File: config.mk
export PLATFORM = ihp-sg13g2
export DESIGN_NAME = vga_overlay_sched_flat
export DESIGN_NICKNAME = d
export VERILOG_FILES = /design/src/rtl/vga_overlay_sched_if.sv /design/src/rtl/vga_overlay_sched.sv /design/src/flat_wrapper.sv
export SDC_FILE = /design/constraint.sdc
export NUM_CORES = 1
export LEC_CHECK = 0
export CORE_MARGIN = 20
export CORE_UTILIZATION = 39
export DETAILED_ROUTE_END_ITERATION = 12
export DONT_BUFFER_PORTS = 1
export PLACE_DENSITY_LB_ADDON = 0.05
export SYNTH_ARGS = -nofsm -noshare
export SYNTH_HDL_FRONTEND = slang
export SYNTH_SLANG_ARGS = --single-unit
File: constraint.sdc
create_clock -name clk_in -period 2.5 [get_ports clk_in]
set_input_delay 0.5 -clock clk_in [delete_from_list [all_inputs] [get_ports clk_in]]
set_output_delay 0.5 -clock clk_in [all_outputs]
set_load 0.005 [all_outputs]
File: src/rtl/vga_overlay_sched_if.sv
// Pixel-path bundle for the overlay scheduler: timing-generator inputs,
// camera and sprite-ROM data, composed pixel out, configuration handshake
// and frame status. The slave modport is the scheduler side.
interface vga_overlay_sched_if #(
   parameter int ADDR_W = 12
);
   logic              data_en;
   logic [11:0]       x_pos;
   logic [11:0]       y_pos;
   logic [23:0]       cam_data;
   logic [23:0]       rom_q;
   logic              rom_en;
   logic [ADDR_W-1:0] rom_addr;
   logic [23:0]       pix_data;
   logic              pix_valid;
   logic              cfg_valid;
   logic              cfg_ready;
   logic [11:0]       cfg_x;
   logic [11:0]       cfg_y;
   logic              cfg_ovl_en;
   logic [15:0]       frame_cnt;
   logic              frame_tick;

   modport master (
      output data_en, x_pos, y_pos, cam_data, rom_q,
      output cfg_valid, cfg_x, cfg_y, cfg_ovl_en,
      input  rom_en, rom_addr, pix_data, pix_valid,
      input  cfg_ready, frame_cnt, frame_tick
   );

   modport slave (
      input  data_en, x_pos, y_pos, cam_data, rom_q,
      input  cfg_valid, cfg_x, cfg_y, cfg_ovl_en,
      output rom_en, rom_addr, pix_data, pix_valid,
      output cfg_ready, frame_cnt, frame_tick
   );
endinterface

File: src/rtl/vga_overlay_sched.sv
// Per-pixel overlay scheduler: picks sprite ROM or camera for every pixel,
// drives the ROM read and emits the composed pixel three cycles after the
// timing generator's strobe. Overlay position/enable changes are staged in
// shadow registers and only take effect at end-of-frame.
// Optional build macro OVL_COLORKEY_EN: sprite pixels equal to COLOR_KEY
// become transparent (camera shows through).
//
// state     | meaning
// S_IDLE    | no staged config, cfg_ready=1
// S_PENDING | shadow holds an accepted config waiting for end-of-frame
module vga_overlay_sched #(
   parameter int H_DISP     = 1024,
   parameter int V_DISP     = 768,
   parameter int PIC_WIDTH  = 64,
   parameter int PIC_HEIGHT = 64,
   parameter int ADDR_W     = 12
`ifdef OVL_COLORKEY_EN
   ,
   parameter logic [23:0] COLOR_KEY = 24'hFF00FF
`endif
) (
   input  logic            clk_in,
   input  logic            rst_n,
   vga_overlay_sched_if.slave bus
);

   localparam int          LOG_W  = $clog2(PIC_WIDTH);
   localparam int          LOG_H  = $clog2(PIC_HEIGHT);
   localparam logic [11:0] X_MAX  = 12'(H_DISP - PIC_WIDTH);
   localparam logic [11:0] Y_MAX  = 12'(V_DISP - PIC_HEIGHT);
   localparam logic [11:0] X_LAST = 12'(H_DISP - 1);
   localparam logic [11:0] Y_LAST = 12'(V_DISP - 1);
   localparam logic [11:0] W_SPAN = 12'(PIC_WIDTH);
   localparam logic [11:0] H_SPAN = 12'(PIC_HEIGHT);

   typedef enum logic {S_IDLE, S_PENDING} state_t;

   state_t            r_state;
   state_t            w_state_nxt;
   logic              w_load;
   logic              w_apply;
   logic              w_cfg_ready;

   logic [11:0]       r_shd_x;
   logic [11:0]       r_shd_y;
   logic              r_shd_en;
   logic [11:0]       r_ovl_x;
   logic [11:0]       r_ovl_y;
   logic              r_ovl_en;

   logic [11:0]       w_clamp_x;
   logic [11:0]       w_clamp_y;
   logic [11:0]       w_dx;
   logic [11:0]       w_dy;
   logic              w_hit;
   logic              w_eof;
   logic [ADDR_W-1:0] w_addr;

   logic              r_rom_en;
   logic [ADDR_W-1:0] r_rom_addr;
   logic              r_valid_d1;
   logic              r_valid_d2;
   logic              r_hit_d2;
   logic [23:0]       w_pix;
   logic [23:0]       r_pix_data;
   logic              r_pix_valid;
   logic [15:0]       r_frame_cnt;
   logic              r_frame_tick;

   assign w_eof     = bus.data_en && (bus.x_pos == X_LAST) && (bus.y_pos == Y_LAST);
   assign w_clamp_x = (bus.cfg_x > X_MAX) ? X_MAX : bus.cfg_x;
   assign w_clamp_y = (bus.cfg_y > Y_MAX) ? Y_MAX : bus.cfg_y;

   // Offsets wrap when the pixel lies left/above the window; the >= terms
   // reject those cases before the span compare matters.
   assign w_dx   = bus.x_pos - r_ovl_x;
   assign w_dy   = bus.y_pos - r_ovl_y;
   assign w_hit  = bus.data_en && r_ovl_en &&
                   (bus.x_pos >= r_ovl_x) && (w_dx < W_SPAN) &&
                   (bus.y_pos >= r_ovl_y) && (w_dy < H_SPAN);
   assign w_addr = ADDR_W'({w_dy[LOG_H-1:0], w_dx[LOG_W-1:0]});

   // Config FSM state register
   always_ff @(posedge clk_in or negedge rst_n) begin
      if (!rst_n) r_state <= S_IDLE;
      else        r_state <= w_state_nxt;
   end

   // Config FSM next state, accept/apply strobes and ready
   always_comb begin
      w_state_nxt = r_state;
      w_load      = 1'b0;
      w_apply     = 1'b0;
      w_cfg_ready = 1'b0;
      case (r_state)
         S_IDLE: begin
            w_cfg_ready = 1'b1;
            if (bus.cfg_valid) begin
               w_load      = 1'b1;
               w_state_nxt = S_PENDING;
            end
         end
         S_PENDING: begin
            if (w_eof) begin
               w_apply     = 1'b1;
               w_state_nxt = S_IDLE;
            end
         end
         default: w_state_nxt = S_IDLE;
      endcase
   end

   // Shadow capture on accept, shadow-to-active copy at end-of-frame
   always_ff @(posedge clk_in or negedge rst_n) begin
      if (!rst_n) begin
         r_shd_x  <= 12'd0;
         r_shd_y  <= 12'd0;
         r_shd_en <= 1'b0;
         r_ovl_x  <= 12'd0;
         r_ovl_y  <= 12'd0;
         r_ovl_en <= 1'b0;
      end else begin
         if (w_load) begin
            r_shd_x  <= w_clamp_x;
            r_shd_y  <= w_clamp_y;
            r_shd_en <= bus.cfg_ovl_en;
         end
         if (w_apply) begin
            r_ovl_x  <= r_shd_x;
            r_ovl_y  <= r_shd_y;
            r_ovl_en <= r_shd_en;
         end
      end
   end

   // Pixel select at the output stage; hit implies valid
   always_comb begin
      w_pix = 24'h0;
      if (r_hit_d2)        w_pix = bus.rom_q;
      else if (r_valid_d2) w_pix = bus.cam_data;
`ifdef OVL_COLORKEY_EN
      if (r_hit_d2 && (bus.rom_q == COLOR_KEY)) w_pix = bus.cam_data;
`endif
   end

   // Free-running three-stage pixel pipeline and frame bookkeeping
   always_ff @(posedge clk_in or negedge rst_n) begin
      if (!rst_n) begin
         r_rom_en     <= 1'b0;
         r_rom_addr   <= '0;
         r_valid_d1   <= 1'b0;
         r_valid_d2   <= 1'b0;
         r_hit_d2     <= 1'b0;
         r_pix_data   <= 24'h0;
         r_pix_valid  <= 1'b0;
         r_frame_cnt  <= 16'd0;
         r_frame_tick <= 1'b0;
      end else begin
         r_rom_en    <= w_hit;
         if (w_hit) r_rom_addr <= w_addr;
         r_valid_d1  <= bus.data_en;
         r_valid_d2  <= r_valid_d1;
         r_hit_d2    <= r_rom_en;
         r_pix_data  <= w_pix;
         r_pix_valid <= r_valid_d2;
         r_frame_tick <= w_eof;
         if (w_eof) r_frame_cnt <= r_frame_cnt + 16'd1;
      end
   end

   assign bus.cfg_ready  = w_cfg_ready;
   assign bus.rom_en     = r_rom_en;
   assign bus.rom_addr   = r_rom_addr;
   assign bus.pix_data   = r_pix_data;
   assign bus.pix_valid  = r_pix_valid;
   assign bus.frame_cnt  = r_frame_cnt;
   assign bus.frame_tick = r_frame_tick;

endmodule

File: src/flat_wrapper.sv
// flat-port wrapper written by rule: the top's interface ports become plain ports
module vga_overlay_sched_flat 
#(
   parameter int H_DISP     = 1024,
   parameter int V_DISP     = 768,
   parameter int PIC_WIDTH  = 64,
   parameter int PIC_HEIGHT = 64,
   parameter int ADDR_W     = 12

)
  (clk_in, rst_n, bus_data_en, bus_x_pos, bus_y_pos, bus_cam_data, bus_rom_q, bus_cfg_valid, bus_cfg_x, bus_cfg_y, bus_cfg_ovl_en, bus_rom_en, bus_rom_addr, bus_pix_data, bus_pix_valid, bus_cfg_ready, bus_frame_cnt, bus_frame_tick);
  vga_overlay_sched_if #(.ADDR_W(ADDR_W)) bus_i ();
  input  logic clk_in;
  input  logic rst_n;
  input wire logic [$bits(bus_i.data_en)-1:0] bus_data_en;
  input wire logic [$bits(bus_i.x_pos)-1:0] bus_x_pos;
  input wire logic [$bits(bus_i.y_pos)-1:0] bus_y_pos;
  input wire logic [$bits(bus_i.cam_data)-1:0] bus_cam_data;
  input wire logic [$bits(bus_i.rom_q)-1:0] bus_rom_q;
  input wire logic [$bits(bus_i.cfg_valid)-1:0] bus_cfg_valid;
  input wire logic [$bits(bus_i.cfg_x)-1:0] bus_cfg_x;
  input wire logic [$bits(bus_i.cfg_y)-1:0] bus_cfg_y;
  input wire logic [$bits(bus_i.cfg_ovl_en)-1:0] bus_cfg_ovl_en;
  output wire logic [$bits(bus_i.rom_en)-1:0] bus_rom_en;
  output wire logic [$bits(bus_i.rom_addr)-1:0] bus_rom_addr;
  output wire logic [$bits(bus_i.pix_data)-1:0] bus_pix_data;
  output wire logic [$bits(bus_i.pix_valid)-1:0] bus_pix_valid;
  output wire logic [$bits(bus_i.cfg_ready)-1:0] bus_cfg_ready;
  output wire logic [$bits(bus_i.frame_cnt)-1:0] bus_frame_cnt;
  output wire logic [$bits(bus_i.frame_tick)-1:0] bus_frame_tick;
  assign bus_i.data_en = bus_data_en;
  assign bus_i.x_pos = bus_x_pos;
  assign bus_i.y_pos = bus_y_pos;
  assign bus_i.cam_data = bus_cam_data;
  assign bus_i.rom_q = bus_rom_q;
  assign bus_i.cfg_valid = bus_cfg_valid;
  assign bus_i.cfg_x = bus_cfg_x;
  assign bus_i.cfg_y = bus_cfg_y;
  assign bus_i.cfg_ovl_en = bus_cfg_ovl_en;
  assign bus_rom_en = bus_i.rom_en;
  assign bus_rom_addr = bus_i.rom_addr;
  assign bus_pix_data = bus_i.pix_data;
  assign bus_pix_valid = bus_i.pix_valid;
  assign bus_cfg_ready = bus_i.cfg_ready;
  assign bus_frame_cnt = bus_i.frame_cnt;
  assign bus_frame_tick = bus_i.frame_tick;
  vga_overlay_sched #(.H_DISP(H_DISP), .V_DISP(V_DISP), .PIC_WIDTH(PIC_WIDTH), .PIC_HEIGHT(PIC_HEIGHT), .ADDR_W(ADDR_W)) u_core (.clk_in(clk_in), .rst_n(rst_n), .bus(bus_i));
endmodule
==> results, run 1 <==
- At the pin with the least slew margin, the transition time is 0.626 ns.
- The first global-routing pass estimated roughly 26000 µm of wire.
- The critical path goes through nor2b_1 -> a221oi_1 -> o21ai_1 -> a21o_1 -> a22oi_1 -> a21oi_2 -> mux2_1 -> a221oi_1 -> or4_1 -> buf_1 -> mux2_1.
- The endpoint identified for the worst register-to-register timing path is u_core.bus.rom_addr[1].
- Along the worst hold path, the cell count comes to 0.
- The violation count after the first detailed-routing iteration is 160.
- Port buffering added 0 buffers.
- Adding up every negative setup slack in the final design gives 0 ns.
- At the end of the flow, the number of nets in the layout was about 610.
- The maximum clock insertion buffer count is 2.
- For this design, the slowest cell found on the critical path is dfrbpq_1.
- Dividing the synthesized area by the synthesized cell count gives 18.1 µm².
- Once routing completed, OpenROAD measured the worst setup slack at 0.332 ns.
- The startpoint of the worst register-to-register path is u_core.r_ovl_y[0].
- The half-perimeter wire length of the detailed placement result is 13900 µm.
- The upper clock frequency limit is 461 MHz.
- The largest net degree at the start of global routing is 102.
- The H-tree depth is 4.
- Of all nets on the critical path, the largest fanout is 6.
- The flow inserted 0 tap cells.
- The path with the worst hold slack has its endpoint at u_core.r_valid_d2.
- Measured in cells, the most critical reg-to-reg path has a length of 11.
- The flow ran to the end, but the final reports show violations.
- Setup repair after global routing left no endpoint under its margin.
- After synthesis, flip-flops and latches occupy between 50% and 60% of the total area.
- After clock tree synthesis, the flow added hold-fix buffers numbering 0.
- The tree is rooted in a buf_8.
- The width of the die is 191 µm.
- The worst-case vdd ir drop is 2.51 mV.
- The TritonCTS sink count is just over 100.
- The final reports fail on max-fanout violations.
- The power per cell area is ~390 nW/µm².
- The number of antenna-violating nets in the routed design is 0.
- Counting the buffers created by CTS gives 17.
- The worst path in the final design needs a cycle of 2.17 ns, including I/O delays and setup.
- The floorplan die height is 191 µm.
- The floorplan step defined a core boundary enclosing 22300 µm².
- The synthesized netlist contains 34 unique library cells.
- The ratio of routed vias to standard cells is 6.37.
- After clock tree synthesis, the repair step resized 0 gates.
- The DRC violation count after routing is 0.
- In this run, synthesis produced a sequential element count of 101.
- In this run the count of I/O pins placed on the die edge is about 160.
- Data on the critical path is required at its endpoint by 2.68 ns.
- In the final layout, the share of cells above drive strength 1 is 5.37%.
- The clock-pin slew reported for the worst setup and hold paths after clock tree synthesis is 0.03 ns.
- The number of nets produced by synthesis is roughly 600.
- The kind of end point of the critical path is a flop.
- The max-slew violation count is 0.
- Row generation in the floorplan step produced 39 rows.
- STA classifies the critical path startpoint as a flop.
- Prior to clock tree synthesis, the placed netlist has a worst setup slack of 0.121 ns.
- TritonCTS built the clock tree.
- The final number of hold-violating endpoints is 0.
- The peak per-stage delay on the critical path is ~0.22 ns.
- Post-CTS timing repair inserted 0 buffers for setup.
- At the end of routability-driven placement, the weighted congestion stood at 0.564.
- The number of antenna diodes in the final layout is 0.
- The worst max-slew margin expressed relative to the limit is 75.0%.
- The synthesized netlist occupies a cell area of 8950 µm².
- The die covers approximately 37000 µm².
- The number of antenna violations at the first check in global routing is 0.
- The first-pass iteration count of the detailed router is 4.
- The number of max-fanout violations in the final report came to 1.
- The final cycle utilization of the critical path is 86.7%.
- The final clock skew is 0.0200 ns.
- For this run, the number of Yosys warnings is 1.
- The analysis attributes to cell leakage a power of roughly 840 nW.
- Clock latency on the worst-skew pair, taken at its later pin, is 0.31 ns.
- The data arrival at the endpoint of the critical path is between 2 and 2.5 ns.
- The critical path is of the reg2reg type.
- Dividing the detail-routed wire length by the instance count gives 33.1 µm.
- In this run the register-to-register setup slack is 0.33 ns.
- The path class of the tightest hold or removal check is reg2reg.
- The total overflow left after global routing is 0.
- The cell count after synthesis came out at about 490.
- For this configuration, the core starts out at a cell density of 40.1%.
- Across all layers, the routed design uses ~3300 vias.
- The startpoint identified for the worst hold timing path is u_core.r_valid_d1.
- Setup violations remaining at the end of the flow were counted as 0.
- For this run, the total global-route usage over all layers was measured as around 6.5%.
- Wires add up to 17200 µm.
- The max-cap violation count is 0.
- The layout overhead on the synthesized area is 8.31%.
- The number of global-route vias before repair is 3522.
## worst max path at each step
stage | startpoint | end | slack (ns)
finish | u_core.r_ovl_y[0] | u_core.bus.rom_addr[1] | 0.33
global route | u_core.r_ovl_y[0] | u_core.bus.rom_addr[9] | 0.15
CTS | u_core.r_ovl_y[0] | u_core.bus.rom_addr[1] | 0.34
detailed placement | bus_y_pos[0] | u_core.bus.rom_addr[0] | 0.12
global placement | bus_y_pos[0] | u_core.bus.rom_addr[2] | 0.17
floorplan | bus_y_pos[0] | u_core.bus.rom_addr[0] | 0.30
## placed cells by master, fill, tap and decap left out, types with 2 or more instances in the layout
| cell type | instances |
|---|---|
| nor2b_1 | 17 |
| nand2_1 | 33 |
| dfrbpq_1 | 101 |
| a21oi_1 | 12 |
| a22oi_1 | 46 |
| nor2_1 | 20 |
| a21o_1 | 2 |
| mux2_1 | 34 |
| and3_1 | 2 |
| or2_1 | 2 |
| nor4_1 | 6 |
| nor2_2 | 3 |
| buf_16 | 16 |
| nand4_1 | 9 |
| xnor2_1 | 26 |
| a221oi_1 | 8 |
| inv_1 | 78 |
| or4_1 | 4 |
| nand3_1 | 10 |
| nand2b_1 | 24 |
| buf_1 | 15 |
| xor2_1 | 8 |
| nor3_1 | 8 |
| and2_1 | 5 |
| o21ai_1 | 21 |
## through the flow
stage / hold slack [ns] / utilization (%) / cell area [µm²] / total power [mW] / std cells
after global routing: 0.162 / 43.5 / 9690 / 3.85 / 521
after global placement: 0.188 / 39.8 / 8880 / 2.30 / 493
after floorplan: 0.184 / - / 8950 / 2.29 / 494
final: 0.192 / 43.5 / 9690 / 3.74 / 521
after detailed placement: 0.184 / 39.8 / 8880 / 2.30 / 493
after CTS: 0.192 / 43.5 / 9690 / 3.77 / 521
## final cells by class
class	instances	area, µm²
fill	1330	12600
clock inverter	11	59.9
clock buffer	17	749
timing repair buffer	17	132
inverter	67	365
sequential	101	4950
multi-input combinational	308	3440
## logic make-up after synthesis
kind of cell / count (synthesis) / synth area share, %
buffers and inverters: 85 / 6.29
DFF: 101 / 55.3
AOI/OAI and AO/OA: 90 / 10.7
xor gates and xnor gates: 34 / 5.52
and+or+nand+nor: 149 / 15.1
muxes: 35 / 7.12
## cell usage after synthesis
master / n / area [µm²]
a21o_1: 2 / 25.4
a21oi_1: 12 / 109
a21oi_2: 1 / 14.5
a221oi_1: 8 / 116
a22oi_1: 46 / 499
and2_1: 5 / 45.4
and3_1: 2 / 25.4
buf_1: 13 / 94.3
buf_2: 1 / 9.07
buf_8: 4 / 94.3
dfrbpq_1: 101 / 4950
inv_1: 67 / 365
mux2_1: 34 / 617
mux2_2: 1 / 20.0
nand2_1: 33 / 240
nand2b_1: 24 / 218
nand3_1: 10 / 90.7
nand3b_1: 1 / 12.7
nand4_1: 9 / 98.0
nor2_1: 20 / 145
nor2_2: 3 / 32.7
nor2b_1: 17 / 154
nor2b_2: 1 / 12.7
nor3_1: 8 / 72.6
nor3_2: 1 / 16.3
nor4_1: 6 / 65.3
nor4_2: 1 / 21.8
o21ai_1: 21 / 191
or2_1: 2 / 18.1
or2_2: 1 / 10.9
or3_1: 1 / 12.7
or4_1: 4 / 58.1
xnor2_1: 26 / 377
xor2_1: 8 / 116
## flip-flops by register name, indices dropped and copies added (netlist names)
signal                 cells
u_core.r_state             1
u_core.bus.frame_cnt      16
u_core.bus.frame_tick      1
u_core.r_shd_en            1
u_core.r_shd_y            10
u_core.r_ovl_x            10
u_core.r_ovl_en            1
u_core.r_valid_d2          1
u_core.bus.pix_data       24
u_core.r_ovl_y            10
u_core.r_valid_d1          1
u_core.bus.rom_addr       12
u_core.bus.rom_en          1
u_core.r_shd_x            10
u_core.r_hit_d2            1
u_core.bus.pix_valid       1
## critical path: cells and delay by family (launching register included)
kind                   cells  cell delay [ns]
DFF                        1             0.22
and+or+nand+nor            2             0.34
buffers and inverters      1             0.18
muxes                      2             0.39
AOI/OAI and AO/OA          6             0.92
## report_power, final
part	switching, mW	total (mW)	internal (mW)
clock	0.482	1.46	0.972
combinational	0.0354	0.0712	0.0357
sequential	0.0100	2.21	2.20
total	0.528	3.74	3.21
## metal layers
metal   track usage [%]  part of all wire, %  routed length, µm
Metal2             15.4                   50               8630
Metal3             11.0                   48               8350
Metal4                0                  1.5                254
Metal5                0                    0                  0
(Power assumes the default switching activity.)
==> run 2, diff against run 1 <==
==> constraint.sdc (replaced) <==
create_clock -name clk_in -period 2.5 [get_ports clk_in]
set_input_delay 0.5 -clock clk_in [delete_from_list [all_inputs] [get_ports clk_in]]
set_output_delay 0.5 -clock clk_in [all_outputs]
set_load 0.05 [all_outputs]
==> results, run 2 (synthesized netlist as in run 1, its figures left out) <==
- The flow ran to the end, but the final reports show violations.
- The checks that failed: max-fanout violations.
- The data arrival at the endpoint of the critical path is 2.33 ns (-0.02 ns).
- The Metal3 routed wirelength was 8450 µm (+1.2%).
- The final critical path time including I/O delays and setup was 2.15 ns (-0.0217 ns).
- The clock-pin slew reported for the worst setup and hold paths after clock tree synthesis was 0.03 ns (about the same).
- The largest net degree at the start of global routing is 102 (unchanged).
- The violation count after the first detailed-routing iteration is 202 (+26%).
- The width of the die came to 191 µm (unchanged).
- The worst-case vdd ir drop is 2.14 mV (-15%).
- The number of max-fanout violations in the final report is 1 (unchanged).
- The number of global-route vias before repair came to 3543 (+0.60%).
- The pin slew with the least headroom to its limit is 0.611 ns (-0.0156 ns).
- The final number of hold-violating endpoints is 0 (unchanged).
- The half-perimeter wire length of the detailed placement result was 14100 µm (+1.4%).
- The all-layer global routing usage is 6.63% (+0.16 points).
- The buffer count from post-CTS setup fixing came to 0 (unchanged).
- The maximum clock insertion buffer count is 2 (unchanged).
- The length of routed Metal4 wiring was 288 µm (+13%).
- The worst setup path is captured at a flop.
- The total number of nets in the final design is 613 (unchanged).
- The aggregate routed wire length came to 17400 µm (+1.2%).
- The ratio of routed vias to standard cells is 6.39 (+0.30%).
- The library cell used most frequently in the layout, excluding fill and tap cells, is dfrbpq_1.
- Clock tree synthesis selected as its root buffer the cell buf_8.
- The area enclosed by the die boundary is 36700 µm² (unchanged).
- The share of the core filled with cells in the final layout is 43.4% (about the same).
- The final clock skew is 0.00815 ns (-0.0118 ns).
- The number of antenna violations at the first check in global routing is 0 (unchanged).
- The max-cap violation count is 0 (unchanged).
- The power per cell area is 389 nW/µm² (+0.90%).
- The top cell types in the final layout, fill and taps aside, are 101 x dfrbpq_1, 78 x inv_1, 46 x a22oi_1, 34 x mux2_1, 33 x nand2_1.
- The H-tree depth was 4 (unchanged).
- The effective utilization at floorplan was 40.1% (unchanged).
- The clock tree from TritonCTS is done.
- The final routed wire length divided by cell count came to 33.5 µm (+1.2%).
- The number of well taps is 0 (unchanged).
- The worst setup path is launched from a flop.
- The setup TNS is 0 ns (unchanged).
- The worst max-slew margin expressed relative to the limit is 75.6% (+0.62 points).
- The final setup violation count is 0 (unchanged).
- The number of ports placed on the die boundary is 157 (unchanged).
- The floorplan die height is 191 µm (unchanged).
- The upper clock frequency limit is 466 MHz (+1.0%).
- The leakage power of the design was 847 nW (+0.96%).
- The count of buffers from port buffering is 0 (unchanged).
- The worst setup path is of the reg2reg kind.
- The number of CTS-inserted buffers was 17 (unchanged).
- The number of antenna-violating nets in the routed design is 0 (unchanged).
- Setup repair after global routing left no endpoint under its margin.
- The final cycle utilization of the critical path is 85.8% (-0.87 points).
- The total number of placement rows is 39 (unchanged).
- The max-slew violation count is 0 (unchanged).
- The first-pass iteration count of the detailed router is 4 (unchanged).
- The via count was 3331 (+0.30%).
- The weighted congestion at the end of routability-driven global placement is 0.567 (+0.66%).
- The DRC violation count after routing was 0 (unchanged).
- The flip-flop count of the largest register, all copies and words added came to 24 (unchanged).
- The length of routed wiring on Metal2 came to 8710 µm (+0.88%).
- The share of layout cells above drive strength 1 came to 4.99% (-0.38 points).
- The global-route wire length before repair came to 26100 µm (+2.0%).
- The type of the most critical hold path is reg2reg.
- The TritonCTS sink count is 101 (unchanged).
- The clock insertion delay at the later pin of the skew report was 0.31 ns (about the same).
- The count of inserted antenna diode cells is 0 (unchanged).
- The number of buffers added to fix hold violations after cts is 0 (unchanged).
- The largest fanout on the critical path is 6 (unchanged).
- The total global routing overflow is 0 (unchanged).
- The number of gates resized after cts is 0 (unchanged).
- The total core area came to 22300 µm² (unchanged).
- The layout overhead on the synthesized area is 8.21% (about the same).
- The data required time of the critical path was 2.68 ns (about the same).
## run 2: cell count changes in the layout (fill, tap and decap cells not counted)
cell	before	now
buf_4	1	0
buf_2	1	0
buf_1	15	17
## run 2: metrics by stage
step / worst slack, ns / hold slack (ns) / total power [mW] / std cells / instance area, µm²
finish: 0.354 / 0.192 / 3.77 / 521 / 9680
global route: 0.125 / 0.197 / 3.88 / 521 / 9680
CTS: 0.344 / 0.193 / 3.81 / 521 / 9680
detailed placement: 0.135 / 0.184 / 2.33 / 493 / 8870
global placement: 0.163 / 0.190 / 2.33 / 493 / 8870
floorplan: 0.301 / 0.184 / 2.32 / 494 / 8950
## run 2: final cells by class
| type | count | area, µm² |
|---|---|---|
| Fill cell | 1296 | 12600 |
| Sequential cell | 101 | 4950 |
| Multi-Input combinational cell | 308 | 3440 |
| Clock buffer | 17 | 749 |
| Inverter | 67 | 365 |
| Timing Repair Buffer | 17 | 123 |
| Clock inverter | 11 | 59.9 |
## run 2: critical path, cell delays in order, from the launching register on
cell and delay [ns]:
dfrbpq_1 0.21, nor2b_1 0.18, a221oi_1 0.14, o21ai_1 0.17, a21o_1 0.18, a22oi_1 0.09
a21oi_2 0.14, mux2_1 0.19, a221oi_1 0.18, or4_1 0.16, buf_1 0.18, mux2_1 0.20
## run 2: path summary, 6_finish.rpt
kind,slack (ns),depth (start not counted),startpoint,endpoint
setup / recovery,0.35,11,u_core.r_ovl_y[0],u_core.bus.rom_addr[1]
hold / removal,0.19,0,u_core.r_valid_d1,u_core.r_valid_d2
setup reg to reg,0.35,11,u_core.r_ovl_y[0],u_core.bus.rom_addr[1]
hold reg to reg,0.19,0,u_core.r_valid_d1,u_core.r_valid_d2
max in group asynchronous,2.13,0,rst_n,u_core.bus.pix_data[12]
min in group asynchronous,0.30,0,rst_n,u_core.r_shd_y[4]
## run 2: power breakdown
group,internal (mW),switching (mW)
sequential,2.20,0.0428
combinational,0.0357,0.0358
clock,0.972,0.479
## run 2: metal layers
metal   GRT usage, %  vias up  part of all wire (%)
Metal2          16.0     1487                    50
Metal3          11.1       34                    48
Metal5             0        -                     0
Metal4             0        0                   1.7
Metal1             -     1810                     -
==> run 3, diff against run 2 <==
==> constraint.sdc (replaced) <==
create_clock -name clk_in -period 2.1 [get_ports clk_in]
set_input_delay 0.42 -clock clk_in [delete_from_list [all_inputs] [get_ports clk_in]]
set_output_delay 0.42 -clock clk_in [all_outputs]
set_load 0.05 [all_outputs]
==> results, run 3 (synthesized netlist as in run 1, its figures left out) <==
- The run finished, with violations left.
- The final reports fail on max-fanout violations, negative setup slack.
- The final number of hold-violating endpoints came to 0 (unchanged).
- The data required time of the critical path was 2.29 ns (-0.39 ns).
- The switching share of power was 14.9% (+0.068 points).
- The weighted congestion at the end of routability-driven global placement is 0.542 (-4.5%).
- The area taken by multi-input logic gates came to 3450 µm² (+0.53%).
- The effective utilization at floorplan is 40.1% (unchanged).
- The number of stages on the worst hold path was 0 (unchanged).
- The via count is 3550 (+6.6%).
- The worst max-slew margin expressed relative to the limit is 87.7% (+12 points).
- The power per cell area came to 447 nW/µm² (+15%).
- The clock-pin slew reported for the worst setup and hold paths after clock tree synthesis is 0.03 ns (about the same).
- The width of the die came to 191 µm (unchanged).
- The filler cell count in the final layout is 1294 (-0.15%).
- The total number of placement rows is 39 (unchanged).
- The storage element area was 4950 µm² (about the same).
- The final critical path time including I/O delays and setup is 2.15 ns (+0.00750 ns).
- The half-perimeter wire length of the detailed placement result is 14000 µm (-0.16%).
- The startpoint of the worst register-to-register path is u_core.r_ovl_y[1].
- The total chip power is 4.49 mW (+19%).
- The kind of cell with the highest combined delay on the critical path is buffers and inverters.
- In this run the most critical hold path is launched from bus_data_en.
- The max-cap violation count is 0 (unchanged).
- The area enclosed by the die boundary is 36700 µm² (unchanged).
- The destination of the worst hold path is u_core.r_valid_d1.
- The peak per-stage delay on the critical path is 0.19 ns (-0.02 ns).
- The cell repeated most along the worst path is buf_1.
- The final-layout worst hold slack is 0.141 ns (-0.0514 ns).
- In this run the critical register-to-register path is captured at u_core.bus.rom_addr[9].
- The number of buffers added to fix hold violations after cts is 0 (unchanged).
- The number of antenna violations at the first check in global routing is 0 (unchanged).
- The leakage power of the design is 823 nW (-2.8%).
- The clock insertion delay at the later pin of the skew report came to 0.31 ns (about the same).
- The internal power of the cells is 3.82 mW (+19%).
- The floorplan die height is 191 µm (unchanged).
- Among all stages on the critical path, the largest delay is contributed by dfrbpq_2.
- The H-tree depth is 4 (unchanged).
- The DRC violation count after routing is 0 (unchanged).
- The pin slew with the least headroom to its limit was 0.308 ns (-0.303 ns).
- The number of antenna-violating nets in the routed design was 0 (unchanged).
- The flip-flop count of the largest register, all copies and words added is 24 (unchanged).
- The slack of the worst reg-to-reg path is -0.05 ns (-0.41 ns).
- The number of well taps was 0 (unchanged).
- The global-route wire length before repair is 25700 µm (-1.7%).
- The count of inserted antenna diode cells is 0 (unchanged).
- The violation count after the first detailed-routing iteration is 199 (-1.5%).
- The final routed wire length divided by cell count is 31.6 µm (-5.8%).
- STA classifies the critical path startpoint as a flop.
- The share of layout cells above drive strength 1 is 6.17% (+1.2 points).
- Setup repair after global routing could not meet its margin everywhere.
- The critical path is of the reg2reg type.
- The ratio of routed vias to standard cells is 6.26 (-2.1%).
- The count of buffers from port buffering is 0 (unchanged).
- The final setup violation count came to 1 (+1).
- The TritonCTS sink count is 101 (unchanged).
- The final design instance area without fill was 10100 µm² (+3.8%).
- The setup TNS is -0.0535 ns (-0.0535 ns).
- The post-layout worst setup margin came to -0.0535 ns (-0.408 ns).
- The fraction of power consumed by combinational cells is 2.0% (about the same).
- The final cycle utilization of the critical path is 103% (+17 points).
- The number of buffer and inverter instances along the worst setup path is 19 (+18).
- The maximum clock insertion buffer count was 2 (unchanged).
- The upper clock frequency limit is 464 MHz (-0.35%).
- TritonCTS built the clock tree.
- The number of ports placed on the die boundary came to 157 (unchanged).
- The all-layer global routing usage came to 6.51% (-0.12 points).
- The data arrival at the endpoint of the critical path is 2.34 ns (about the same).
- The count of cells along the worst register-to-register path came to 24 (+13).
- The post-route non-filler standard cell count is 567 (+8.8%).
- The layout overhead on the synthesized area is 12.3%.
- The cell total after placement is 518 (+5.1%).
- The number of CTS-inserted buffers is 17 (unchanged).
- The placed instance area is 9060 µm² (+2.2%).
- The share of the core filled with cells in the final layout is 45.1% (+1.7 points).
- The library cells used most frequently in the layout, excluding fill and tap cells, are 100 x dfrbpq_1, 78 x inv_1, 58 x buf_1, 46 x a22oi_1, 34 x mux2_1.
- The switching component of the power came to 0.668 mW (+20%).
- The root cell of the clock tree is buf_8.
- The aggregate routed wire length is 17900 µm (+2.6%).
- The most frequent standard cell in the layout excluding fill and tap cells is dfrbpq_1.
- The first-pass iteration count of the detailed router is 4 (unchanged).
- The final clock skew came to 0.0109 ns (+0.00276 ns).
- The total number of nets in the final design is 659 (+7.5%).
- The proportion of power drawn by flip-flops and latches was 59.5% (about the same).
- The number of max-fanout violations in the final report is 1 (unchanged).
- The critical path goes through nand2b_1 -> a221oi_1 -> buf_2 -> buf_1 -> buf_1 -> buf_1 -> buf_1 -> buf_1 -> buf_1 -> buf_1 -> buf_1 -> buf_1 -> buf_1 -> buf_1 -> buf_1 -> buf_1 -> buf_1 -> buf_1 -> buf_1 -> buf_1 -> buf_1 -> nor2_1 -> xnor2_1 -> mux2_1.
- The max-slew violation count is 0 (unchanged).
- STA classifies the critical path endpoint as a flop.
- The worst-case vdd ir drop is 3.56 mV (+66%).
- The largest net degree at the start of global routing is 102 (unchanged).
- The total core area is 22300 µm² (unchanged).
- The tightest min-delay check is of the in2reg type.
- The setup slack at placement came to -0.0879 ns (-0.222 ns).
- The largest fanout on the critical path came to 4 (-2).
- The fraction of power consumed by the clock network is 38.5% (about the same).
- The number of global-route vias before repair was 3518 (-0.71%).
- The total global routing overflow is 0 (unchanged).
-- run 3: changes by cell type in the layout (fill, tap and decap cells not counted), sizes merged --
| cell | before | now |
|---|---|---|
| buf | 34 | 80 |
-- run 3: final cells by class --
class                           count  area share [%]
Clock buffer                       17            7.46
Clock inverter                     11           0.596
Inverter                           67            3.63
Multi-Input combinational cell    308            34.4
Sequential cell                   101            49.3
Timing Repair Buffer               63            4.69
-- run 3: worst max path at each step --
| stage | start | end | slack (ns) | depth (start not counted) |
|---|---|---|---|---|
| final | u_core.r_ovl_y[1] | u_core.bus.rom_addr[9] | -0.05 | 24 |
| after global routing | u_core.r_ovl_y[1] | u_core.bus.rom_addr[9] | -0.18 | 24 |
| after CTS | u_core.r_ovl_y[1] | u_core.bus.rom_addr[10] | 0.12 | 11 |
| after detailed placement | bus_y_pos[1] | u_core.bus.rom_addr[0] | -0.09 | 11 |
| after global placement | bus_y_pos[1] | u_core.bus.rom_addr[2] | 0.003 | 11 |
| after floorplan | bus_y_pos[0] | u_core.bus.rom_addr[0] | 0.006 | 12 |
-- run 3: layer usage --
layer,vias up,global-route usage (%),wire length (µm)
Metal5,-,0,0
Metal4,0,0,546
Metal3,65,11.0,8560
Metal2,1582,15.6,8790
Metal1,1903,-,-
-- run 3: what timing repair did --
action | CTS | global route
endpoints found under the hold margin | 0 | 0
setup endpoints to repair | 0 | 12
resized for setup | 0 | 5
setup buffers | 0 | 21
-- run 3: power groups by stage --
stage,sequential [mW],combinational (mW),clock (mW)
2_1_floorplan,2.69,0.0786,0
3_3_place_gp,2.69,0.0870,0
3_5_place_dp,2.69,0.0888,0
4_1_cts,2.67,0.0896,1.77
5_1_grt,2.67,0.102,1.84
6_report,2.67,0.0909,1.73
